<file path="config.mk">
export PLATFORM = ihp-sg13g2
export DESIGN_NAME = usb_unpacker
export DESIGN_NICKNAME = d
export VERILOG_FILES = /design/src/rtl/memfifo_pkg.sv /design/src/rtl/usb_unpacker.sv
export SDC_FILE = /design/constraint.sdc
export NUM_CORES = 1
export LEC_CHECK = 0
export BUFFER_PORTS_ARGS = -buffer_cell sg13g2_buf_4
export CAP_MARGIN = 15
export CORE_MARGIN = 22
export CORE_UTILIZATION = 45
export CTS_BUF_LIST = sg13g2_buf_4
export CTS_CLUSTER_DIAMETER = 100
export CTS_CLUSTER_SIZE = 7
export DETAILED_ROUTE_END_ITERATION = 8
export GPL_TIMING_DRIVEN = 0
export PLACE_DENSITY = 0.69
export RECOVER_POWER = 50
export SETUP_SLACK_MARGIN = 0.05
export SYNTH_ARGS = -nofsm -noshare
export SYNTH_HDL_FRONTEND = slang
export SYNTH_SLANG_ARGS = --single-unit
</file>
<file path="constraint.sdc">
create_clock -name ifclk -period 2 [get_ports ifclk]
set_clock_uncertainty 0.1 [all_clocks]
set_input_delay 0.4 -clock ifclk [delete_from_list [all_inputs] [get_ports ifclk]]
set_output_delay 0.4 -clock ifclk [all_outputs]
set_load 0.005 [all_outputs]
</file>
<file path="src/rtl/memfifo_pkg.sv">
// Shared widths and state encoding for the
// 128-bit FIFO to 16-bit EZ-USB unpacker.
package memfifo_pkg;

  localparam int USB_WIDTH  = 16;
  localparam int FIFO_WIDTH = 128;
  localparam int SUBWORDS   = 8;
  localparam int IDX_WIDTH  = $clog2(SUBWORDS);

  typedef enum logic {
    IDLE   = 1'b0,
    STREAM = 1'b1
  } state_e;

  function automatic logic [USB_WIDTH-1:0] swap16(
    input logic [USB_WIDTH-1:0] w
  );
    return {w[7:0], w[15:8]};
  endfunction

endpackage

</file>
<file path="src/rtl/usb_unpacker.sv">
// Splits FWFT FIFO 128-bit words into eight
// 16-bit sub-words, low lane first.
module usb_unpacker
  import memfifo_pkg::*;
#(
  parameter bit SWAP_BYTES = 1'b0,
  parameter int CNT_WIDTH  = 32
) (
  input  logic                  ifclk,
  input  logic                  reset_n,
  input  logic                  enable,
  input  logic [127:0]          fifo_do,
  input  logic                  fifo_empty,
  output logic                  fifo_rden,
  output logic [15:0]           out_data,
  output logic                  out_valid,
  input  logic                  out_ready,
  output logic [CNT_WIDTH-1:0]  word_cnt,
  output logic                  busy
);

  state_e                  state_q, state_d;
  logic [IDX_WIDTH-1:0]    idx_q, idx_d;
  logic [FIFO_WIDTH-1:0]   sr_q, sr_d;
  logic                    rden_q, rden_d;
  logic [CNT_WIDTH-1:0]    cnt_q, cnt_d;
  logic                    busy_q, busy_d;

  logic xfer;
  logic last;
  logic can_load;

  assign xfer     = (state_q == STREAM) && out_ready;
  assign last     = xfer && (idx_q == IDX_WIDTH'(SUBWORDS - 1));
  assign can_load = enable && !fifo_empty;

  always_comb begin
    state_d = state_q;
    idx_d   = idx_q;
    sr_d    = sr_q;
    rden_d  = 1'b0;
    cnt_d   = cnt_q;
    unique case (state_q)
      IDLE: begin
        if (can_load) begin
          state_d = STREAM;
          sr_d    = fifo_do;
          idx_d   = '0;
          rden_d  = 1'b1;
          cnt_d   = cnt_q + CNT_WIDTH'(1);
        end
      end
      STREAM: begin
        if (xfer) begin
          sr_d  = sr_q >> USB_WIDTH;
          idx_d = idx_q + IDX_WIDTH'(1);
        end
        // Reload on the last lane avoids a bubble
        if (last) begin
          if (can_load) begin
            sr_d   = fifo_do;
            idx_d  = '0;
            rden_d = 1'b1;
            cnt_d  = cnt_q + CNT_WIDTH'(1);
          end else begin
            state_d = IDLE;
          end
        end
      end
      default: state_d = IDLE;
    endcase
    busy_d = (state_d == STREAM);
  end

  always_ff @(posedge ifclk or negedge reset_n) begin
    if (!reset_n) begin
      state_q <= IDLE;
      idx_q   <= '0;
      sr_q    <= '0;
      rden_q  <= 1'b0;
      cnt_q   <= '0;
      busy_q  <= 1'b0;
    end else begin
      state_q <= state_d;
      idx_q   <= idx_d;
      sr_q    <= sr_d;
      rden_q  <= rden_d;
      cnt_q   <= cnt_d;
      busy_q  <= busy_d;
    end
  end

  // Drained shift register is all zero, so IDLE shows 0
  assign out_data  = SWAP_BYTES ? swap16(sr_q[15:0])
                                : sr_q[15:0];
  assign out_valid = (state_q == STREAM);
  assign fifo_rden = rden_q;
  assign word_cnt  = cnt_q;
  assign busy      = busy_q;

endmodule

</file>
==> out/qor.yml, run 1 <==
status: "finished, violations left"
violations: "max-fanout violations"
drc: 0
seq_area_frac_synth_pct: 58.1
grt_pass1_vias: 7107
holdWs_ps: 57.1
die_y_um: 220
syn_area_per_cell_um2: 16.9
cts_buffers: 49
worstPathRequired_ps: 2170
synth_fp_nets: 955
route.vias.total: 6759
wl_per_cell_um: 29.4
synth_seq_cells: 165
drv_fanout: 1
post-place-ws_ps: -376
pwr-share-comb_pct: 16.6
cts_setup_buffers: 0
critPathMaxFanout: 8
ys.warnings.count: 1
p_clk_share_pct: 18.8
grt_max_degree: 17
cp.arrival_ps: 1970
port_buffers: 183
die_w_um: 220
gr-usage-all-layers_pct: 9.34
fillers: 1644
peakVddDrop_uv: 9490
clkLatencyLatePin_ps: 390
dieArea_um2: 48300
diodes: 0
p_seq_share_pct: 64.5
layout_common_cells: "buf_4 (214), dfrbpq_1 (165), buf_1 (142)"
nWellTaps: 0
p_per_area_nw_per_um2: 507
worst-path-buf-inv: 8
period_needed_ps: 1800
wirelength_um: 33800
clockRootBuffer: "buf_4"
hpwl_um: 27400
gr-total-overflow: 0
grt_first_pass_wirelength_um: 50900
crit_type: "reg -> reg"
fin_crit_sh_pct: 89.8
p_int_mw: 7.27
slowest_stage: "dfrbpq_1"
fp.coreArea_um2: 30500
max_freq_mhz: 557
swShare_pct: 20.5
worstMarginPinSlew_ps: 419
fin_util_pct: 59.1
cts.clk_slew.worst_paths_ps: 50
clockBufferDepth: 3
place.gp.congestion: 0.536
hold_class: "in -> reg"
setup_viol: 0
slew-limit-headroom_pct: 83.3
antenna_found_initial: 0
rsz0062_at_grt: "false"
leakagePower_nw: 893
io_pins: 184
drive_above_1_share_pct: 20.4
synth_cell_types: 22
ant_nets: 0
cpMostUsedCell: "buf_2"
viasPerCell: 5.88
drtIter0Drc: 303
drv_slew: 0
cap_violations: 0
worstPathCellList: "nand4_1 > a21o_1 > buf_2 > inv_1 > buf_2 > buf_4 > buf_2 > buf_4 > buf_2 > buf_2 > o21ai_1"
area_growth_pct: 29.6
first_pass_iters: 4
h-tree-depth: 5
totalNegativeSetupSlack_ps: 0
start_util_pct: 45.6
final_common_cell: "buf_4"
crit_family: "buffers and inverters"
layout.nets: 1280
cts_sinks: 165
final-hold-violation-count: 0
fin_ws_ps: 203
end_kind: "register"
critical_path.startpoint_type: "register"
rows: 46
critPathMaxStageDelay_ps: 240
syn_inst: 822
tritoncts: "done"
p_switching_mw: 1.87
syn_area_um2: 13900
per-stage QoR:
stage | instance area (µm²) | cells | total power [mW]
final | 18000 | 1150 | 9.15
after global routing | 18000 | 1150 | 9.54
after CTS | 17900 | 1142 | 9.18
after detailed placement | 17200 | 1088 | 7.50
after global placement | 16600 | 1005 | 7.37
after floorplan | 13900 | 822 | 6.64
what timing repair did:
| item | 4_1_cts | 5_1_grt |
|---|---|---|
| setup endpoints to repair | 40 | 43 |
| gates resized for setup | 2 | 8 |
| endpoints found under the hold margin | 0 | 7 |
| hold buffers | 0 | 7 |
worst register-to-register path: cells and delay by family (launching register included):
kind / cells / stage delay [ps]
AO/OA/AOI/OAI: 2 / 240
buffers and inverters: 8 / 940
flip-flops: 1 / 240
AND/OR/NAND/NOR: 1 / 150
power groups by stage:
stage | sequential [mW] | combinational (mW) | clock, mW
floorplan | 5.83 | 0.807 | 0
global placement | 5.95 | 1.41 | 0
detailed placement | 5.97 | 1.53 | 0
CTS | 5.91 | 1.54 | 1.73
global route | 5.96 | 1.70 | 1.88
finish | 5.90 | 1.52 | 1.72
synthesized netlist by cell type, drive strengths merged:
library cell	n	area, µm²
dfrbpq	165	8080
nand2	127	922
o21ai	117	1060
and2	115	1040
a21oi	114	1030
buf	75	566
xnor2	24	348
inv	20	109
a22oi	16	174
nand4	13	142
nand3	9	81.6
xor2	8	116
nor2	4	29.0
and3	3	38.1
nor4	3	65.3
a21o	2	25.4
and4	2	29.0
nand2b	2	18.1
nor2b	1	9.07
nor3	1	9.07
or4	1	14.5
path summary, 6_finish.rpt:
| path | cells after the start | slack [ps] | startpoint | endpoint |
|---|---|---|---|---|
| min in group asynchronous | 3 | 490 | reset_n | sr_q[62]$_DFFE_PN0P_ |
| max in group asynchronous | 5 | 690 | reset_n | sr_q[110]$_DFFE_PN0P_ |
| max reg2reg | 11 | 200 | idx_q[0]$_DFFE_PN0P_ | sr_q[44]$_DFFE_PN0P_ |
| min | 3 | 60 | fifo_do[88] | sr_q[88]$_DFFE_PN0P_ |
| min reg2reg | 1 | 180 | word_cnt[31]$_DFFE_PN0P_ | word_cnt[31]$_DFFE_PN0P_ |
| max | 11 | 200 | idx_q[0]$_DFFE_PN0P_ | sr_q[44]$_DFFE_PN0P_ |
logic make-up (layout without fill, tap and decap cells):
logic type,after synthesis,after routing,synth area share [%]
flops,165,165,58.1
simple gates,281,281,17.2
compound gates,249,249,16.5
buf+inv,95,423,4.85
xor+xnor,32,32,3.34
cell type report:
type | instances | area (µm²) | area share [%]
sequential | 165 | 8080 | 44.8
multi-input combinational | 562 | 5160 | 28.6
timing repair buffer | 274 | 3380 | 18.8
clock buffer | 49 | 711 | 3.94
buffer | 75 | 566 | 3.14
inverter | 20 | 109 | 0.603
clock inverter | 5 | 27.2 | 0.151
flip-flops by register name, indices dropped and copies added, names as in the netlist:
| register | flops |
|---|---|
| sr_q | 128 |
| idx_q | 3 |
| fifo_rden | 1 |
| busy | 1 |
| word_cnt | 32 |
layer usage:
| layer | track usage, % | routed length, µm | share of wire (%) | vias up |
|---|---|---|---|---|
| Metal1 | - | - | - | 3539 |
| Metal2 | 22.8 | 17500 | 52 | 3123 |
| Metal3 | 15.2 | 15500 | 46 | 97 |
| Metal4 | 0.248 | 840 | 2.5 | 0 |
| Metal5 | 0 | 0 | 0 | - |
(Power assumes the default switching activity.)
==> run 2: changes to the inputs <==
--- a/config.mk
+++ b/config.mk
@@ -15,5 +15,5 @@
 export DETAILED_ROUTE_END_ITERATION = 8
 export GPL_TIMING_DRIVEN = 0
-export PLACE_DENSITY = 0.69
+export PLACE_DENSITY = 0.79
 export RECOVER_POWER = 50
 export SETUP_SLACK_MARGIN = 0.05
==> constraint.sdc (replaced) <==
create_clock -name ifclk -period 2 [get_ports ifclk]
set_clock_uncertainty 0.1 [all_clocks]
set_input_delay 0.2 -clock ifclk [delete_from_list [all_inputs] [get_ports ifclk]]
set_output_delay 0.2 -clock ifclk [all_outputs]
set_load 0.005 [all_outputs]
==> out/qor.yml, run 2 (same netlist as run 1, synthesis figures left out) <==
status: "finished, violations left"
violations: "max-fanout violations"
drc: 0
gr-total-overflow: 0
area_growth_pct: 44.2
drv_fanout: 1
hold_class: "in -> async"
top_register: "sr_q"
clkLatencyLatePin_ps: 400
worstMarginPinSlew_ps: 348
port_buffers: 183
die_y_um: 220
post-place-ws_ps: -215
peakVddDrop_uv: 5250
route.vias.total: 7547
fin_cells: 1273
p_per_area_nw_per_um2: 467
leakagePower_nw: 826
critPathMaxFanout: 8
tritoncts: "done"
viasPerCell: 5.93
diodes: 0
antenna_found_initial: 0
final_common_cell: "buf_4"
final-hold-violation-count: 0
grt_max_degree: 17
wirelength_um: 37900
io_pins: 184
drive_above_1_share_pct: 17.8
critical_path.startpoint_type: "primary input"
start_util_pct: 45.6
slew-limit-headroom_pct: 86.1
placed_cells_incl_taps: 1087
layout_common_cells: "buf_4 (203), dfrbpq_1 (165), buf_1 (138)"
cts_buffers: 49
grt_pass1_vias: 7854
period_needed_ps: 1870
cp.arrival_ps: 2040
cts_sinks: 165
grt_first_pass_wirelength_um: 58000
crit_type: "in -> reg"
h-tree-depth: 5
layout.nets: 1403
cap_violations: 0
wl_per_cell_um: 29.8
rsz0062_at_grt: "false"
rows: 46
drtIter0Drc: 398
totalNegativeSetupSlack_ps: 0
fin_ws_ps: 131
fp.coreArea_um2: 30500
place.gp.congestion: 0.548
fin_crit_sh_pct: 93.5
die_w_um: 220
clockBufferDepth: 3
dieArea_um2: 48300
largest_register_ffs: 128
ant_nets: 0
cts_setup_buffers: 0
hpwl_um: 27900
cts.clk_slew.worst_paths_ps: 50
setup_viol: 0
gr-usage-all-layers_pct: 10.6
max_freq_mhz: 535
clockRootBuffer: "buf_4"
final_area_um2: 20100
drv_slew: 0
placed_area_um2: 17200
first_pass_iters: 5
worstPathRequired_ps: 2170
nWellTaps: 0
end_kind: "register"
run 2: changes by cell type in the layout (fill, tap and decap cells not counted), sizes merged:
cell and change:
dlygate4sd3 +124, dlygate4sd2 +12, buf -13
run 2: metal layers:
| metal | wire [µm] | global-route usage, % |
|---|---|---|
| Metal5 | 46 | 0 |
| Metal4 | 1390 | 0.184 |
| Metal3 | 16000 | 15.8 |
| Metal2 | 20500 | 27.9 |
run 2: final timing paths:
kind                                          startpoint                  endpoint  slack [ps]  depth (start not counted)
worst max-delay path                          fifo_empty      sr_q[35]$_DFFE_PN0P_         130                         13
worst min register to register  word_cnt[31]$_DFFE_PN0P_  word_cnt[31]$_DFFE_PN0P_         180                          1
worst max register to register      idx_q[0]$_DFFE_PN0P_      sr_q[35]$_DFFE_PN0P_         180                         11
max in group asynchronous                        reset_n      sr_q[82]$_DFFE_PN0P_         840                          5
worst min-delay path                             reset_n      sr_q[36]$_DFFE_PN0P_         110                          2
min in group ifclk                                enable   word_cnt[0]$_DFFE_PN0P_         120                          5
run 2: area by class of cell:
cell class,count,area [µm²]
Sequential cell,165,8080
Timing Repair Buffer,397,5410
Clock buffer,49,711
Clock inverter,5,27.2
Fill cell,1416,10500
Inverter,20,109
Buffer,75,566
Multi-Input combinational cell,562,5160
run 2: repair_timing:
action | CTS | global route
gates resized for setup | 5 | 8
hold endpoints to repair | 131 | 0
hold buffers | 131 | 0
endpoints found under the setup margin | 45 | 68
run 2: where the power goes:
group          internal (mW)  switching, mW  total [mW]
Combinational          0.906          0.804        1.71
Clock                  0.903          0.842        1.75
Sequential              5.59          0.321        5.91
run 2: stage by stage:
| stage | utilization, % | total power, mW | hold slack [ps] |
|---|---|---|---|
| 4_1_cts | 65.7 | 9.38 | 73.6 |
| 3_3_place_gp | 54.3 | 7.35 | 174 |
| 2_1_floorplan | - | 6.64 | 168 |
| 3_5_place_dp | 56.2 | 7.50 | 176 |
| 5_1_grt | 65.7 | 9.76 | 70.1 |
| 6_report | 65.7 | 9.37 | 113 |
run 2: critical path, cell delays in order:
cell and delay (ps):
dlygate4sd3_1 360, dlygate4sd2_1 220, nand2b_1 90, a21o_1 110, buf_2 130, inv_1 50
buf_2 100, buf_4 140, buf_2 130, buf_4 150, buf_2 110, buf_2 140
o21ai_1 90
==> run 3: changes to the inputs <==
Clock period 2 ns to 2.1 ns, I/O delays scaled along.
==> out/qor.yml, run 3 (same netlist as run 1, synthesis figures left out) <==
leakagePower_nw: 827
drtIter0Drc: 409
fin_util_pct: 65.7
cap_violations: 0
antenna_found_initial: 0
p_per_area_nw_per_um2: 445
total_power_mw: 8.93
area_growth_pct: 44.1
totalNegativeSetupSlack_ps: 0
fin_crit_sh_pct: 90.9
drv_fanout: 1
worstPathCellList: "dlygate4sd3_1 > dlygate4sd2_1 > nand2b_1 > a21o_1 > buf_2 > inv_1 > buf_2 > buf_2 > buf_2 > buf_4 > buf_2 > buf_2 > o21ai_1"
layout_common_cells: "buf_4 (202), dfrbpq_1 (165), buf_1 (140)"
largest_register_ffs: 128
p_int_mw: 7.04
gr-usage-all-layers_pct: 10.6
layout.nets: 1403
cts_sinks: 165
route.vias.total: 7564
critPathMaxStageDelay_ps: 360
pwr-share-comb_pct: 18.3
swShare_pct: 21.1
p_seq_share_pct: 63.1
die_w_um: 220
rsz0062_at_grt: "false"
grt_first_pass_wirelength_um: 57900
cp.arrival_ps: 2080
hold_class: "in -> async"
clockRootBuffer: "buf_4"
peakVddDrop_uv: 5130
multi_input_area_um2: 5160
start_util_pct: 45.6
worstPathRequired_ps: 2270
worstMarginPinSlew_ps: 384
hpwl_um: 27900
ant_nets: 0
placed_cells_incl_taps: 1087
top_register: "sr_q"
fin_cells: 1273
gr-total-overflow: 0
dieArea_um2: 48300
clockBufferDepth: 3
clkLatencyLatePin_ps: 410
first_pass_iters: 4
die_y_um: 220
io_pins: 184
crit_type: "in -> reg"
wl_per_cell_um: 29.8
period_needed_ps: 1910
critical_path.startpoint_type: "primary input"
status: "finished, violations left"
fp.coreArea_um2: 30500
slew-limit-headroom_pct: 84.7
p_clk_share_pct: 18.6
critPathMaxFanout: 8
h-tree-depth: 5
slowest_stage: "dlygate4sd3_1"
grt_pass1_vias: 7853
diodes: 0
nWellTaps: 0
cts_buffers: 49
seq_area_um2: 8080
setup_viol: 0
reg2reg_depth: 11
drv_slew: 0
port_buffers: 183
end_kind: "register"
viasPerCell: 5.94
tritoncts: "done"
final-hold-violation-count: 0
final_common_cell: "buf_4"
fillers: 1416
violations: "max-fanout violations"
max_freq_mhz: 524
cpMostUsedCell: "buf_2"
drc: 0
wirelength_um: 37900
place.gp.congestion: 0.548
cts.clk_slew.worst_paths_ps: 50
grt_max_degree: 17
drive_above_1_share_pct: 17.6
p_switching_mw: 1.88
cts_setup_buffers: 0
rows: 46
-- run 3: final timing paths --
| path | startpoint | end | slack (ps) |
|---|---|---|---|
| max | fifo_empty | sr_q[35]$_DFFE_PN0P_ | 190 |
| min | reset_n | sr_q[36]$_DFFE_PN0P_ | 110 |
| max reg2reg | idx_q[0]$_DFFE_PN0P_ | sr_q[35]$_DFFE_PN0P_ | 240 |
| min reg2reg | word_cnt[31]$_DFFE_PN0P_ | word_cnt[31]$_DFFE_PN0P_ | 180 |
| max in group asynchronous | reset_n | sr_q[82]$_DFFE_PN0P_ | 940 |
| min in group ifclk | enable | word_cnt[0]$_DFFE_PN0P_ | 120 |
-- run 3: power by group through the flow --
stage	registers, mW	clock network, mW	logic (mW)
floorplan	5.56	0	0.769
global placement	5.67	0	1.33
detailed placement	5.69	0	1.46
CTS	5.63	1.68	1.63
global route	5.68	1.82	1.80
finish	5.63	1.66	1.63
-- run 3: area by class of cell --
type / instances / share of cell area (%)
repair buffers: 397 / 26.9
clock inverters: 5 / 0.136
plain buffers: 75 / 2.82
inverters: 20 / 0.543
flip-flops and latches: 165 / 40.3
multi-input cells: 562 / 25.7
clock buffers: 49 / 3.55
-- run 3: stage by stage --
stage	hold WS [ps]	area (µm²)	setup slack, ps
after floorplan	168	13900	691
after global placement	174	16600	349
after detailed placement	176	17200	-125
after CTS	83.6	20100	119
after global routing	80.1	20100	94.0
final	114	20100	190
-- run 3: critical path: cells and delay by family --
kind / cells / cell delay [ps]
buffers and inverters: 10 / 1580
AOI/OAI and AO/OA: 2 / 200
and+or+nand+nor: 1 / 90
-- run 3: metal layers --
metal / vias to the layer above / GRT usage (%) / wire, µm
Metal1: 3789 / - / -
Metal2: 3573 / 27.8 / 20700
Metal3: 202 / 15.8 / 16100
Metal4: 0 / 0.184 / 1140
Metal5: - / 0 / 0
-- run 3: repair_timing --
item	CTS	global route
cloned	0	0
hold endpoints to repair	131	0
endpoints found under the setup margin	40	39
hold buffers	131	0
gates resized for setup	2	7
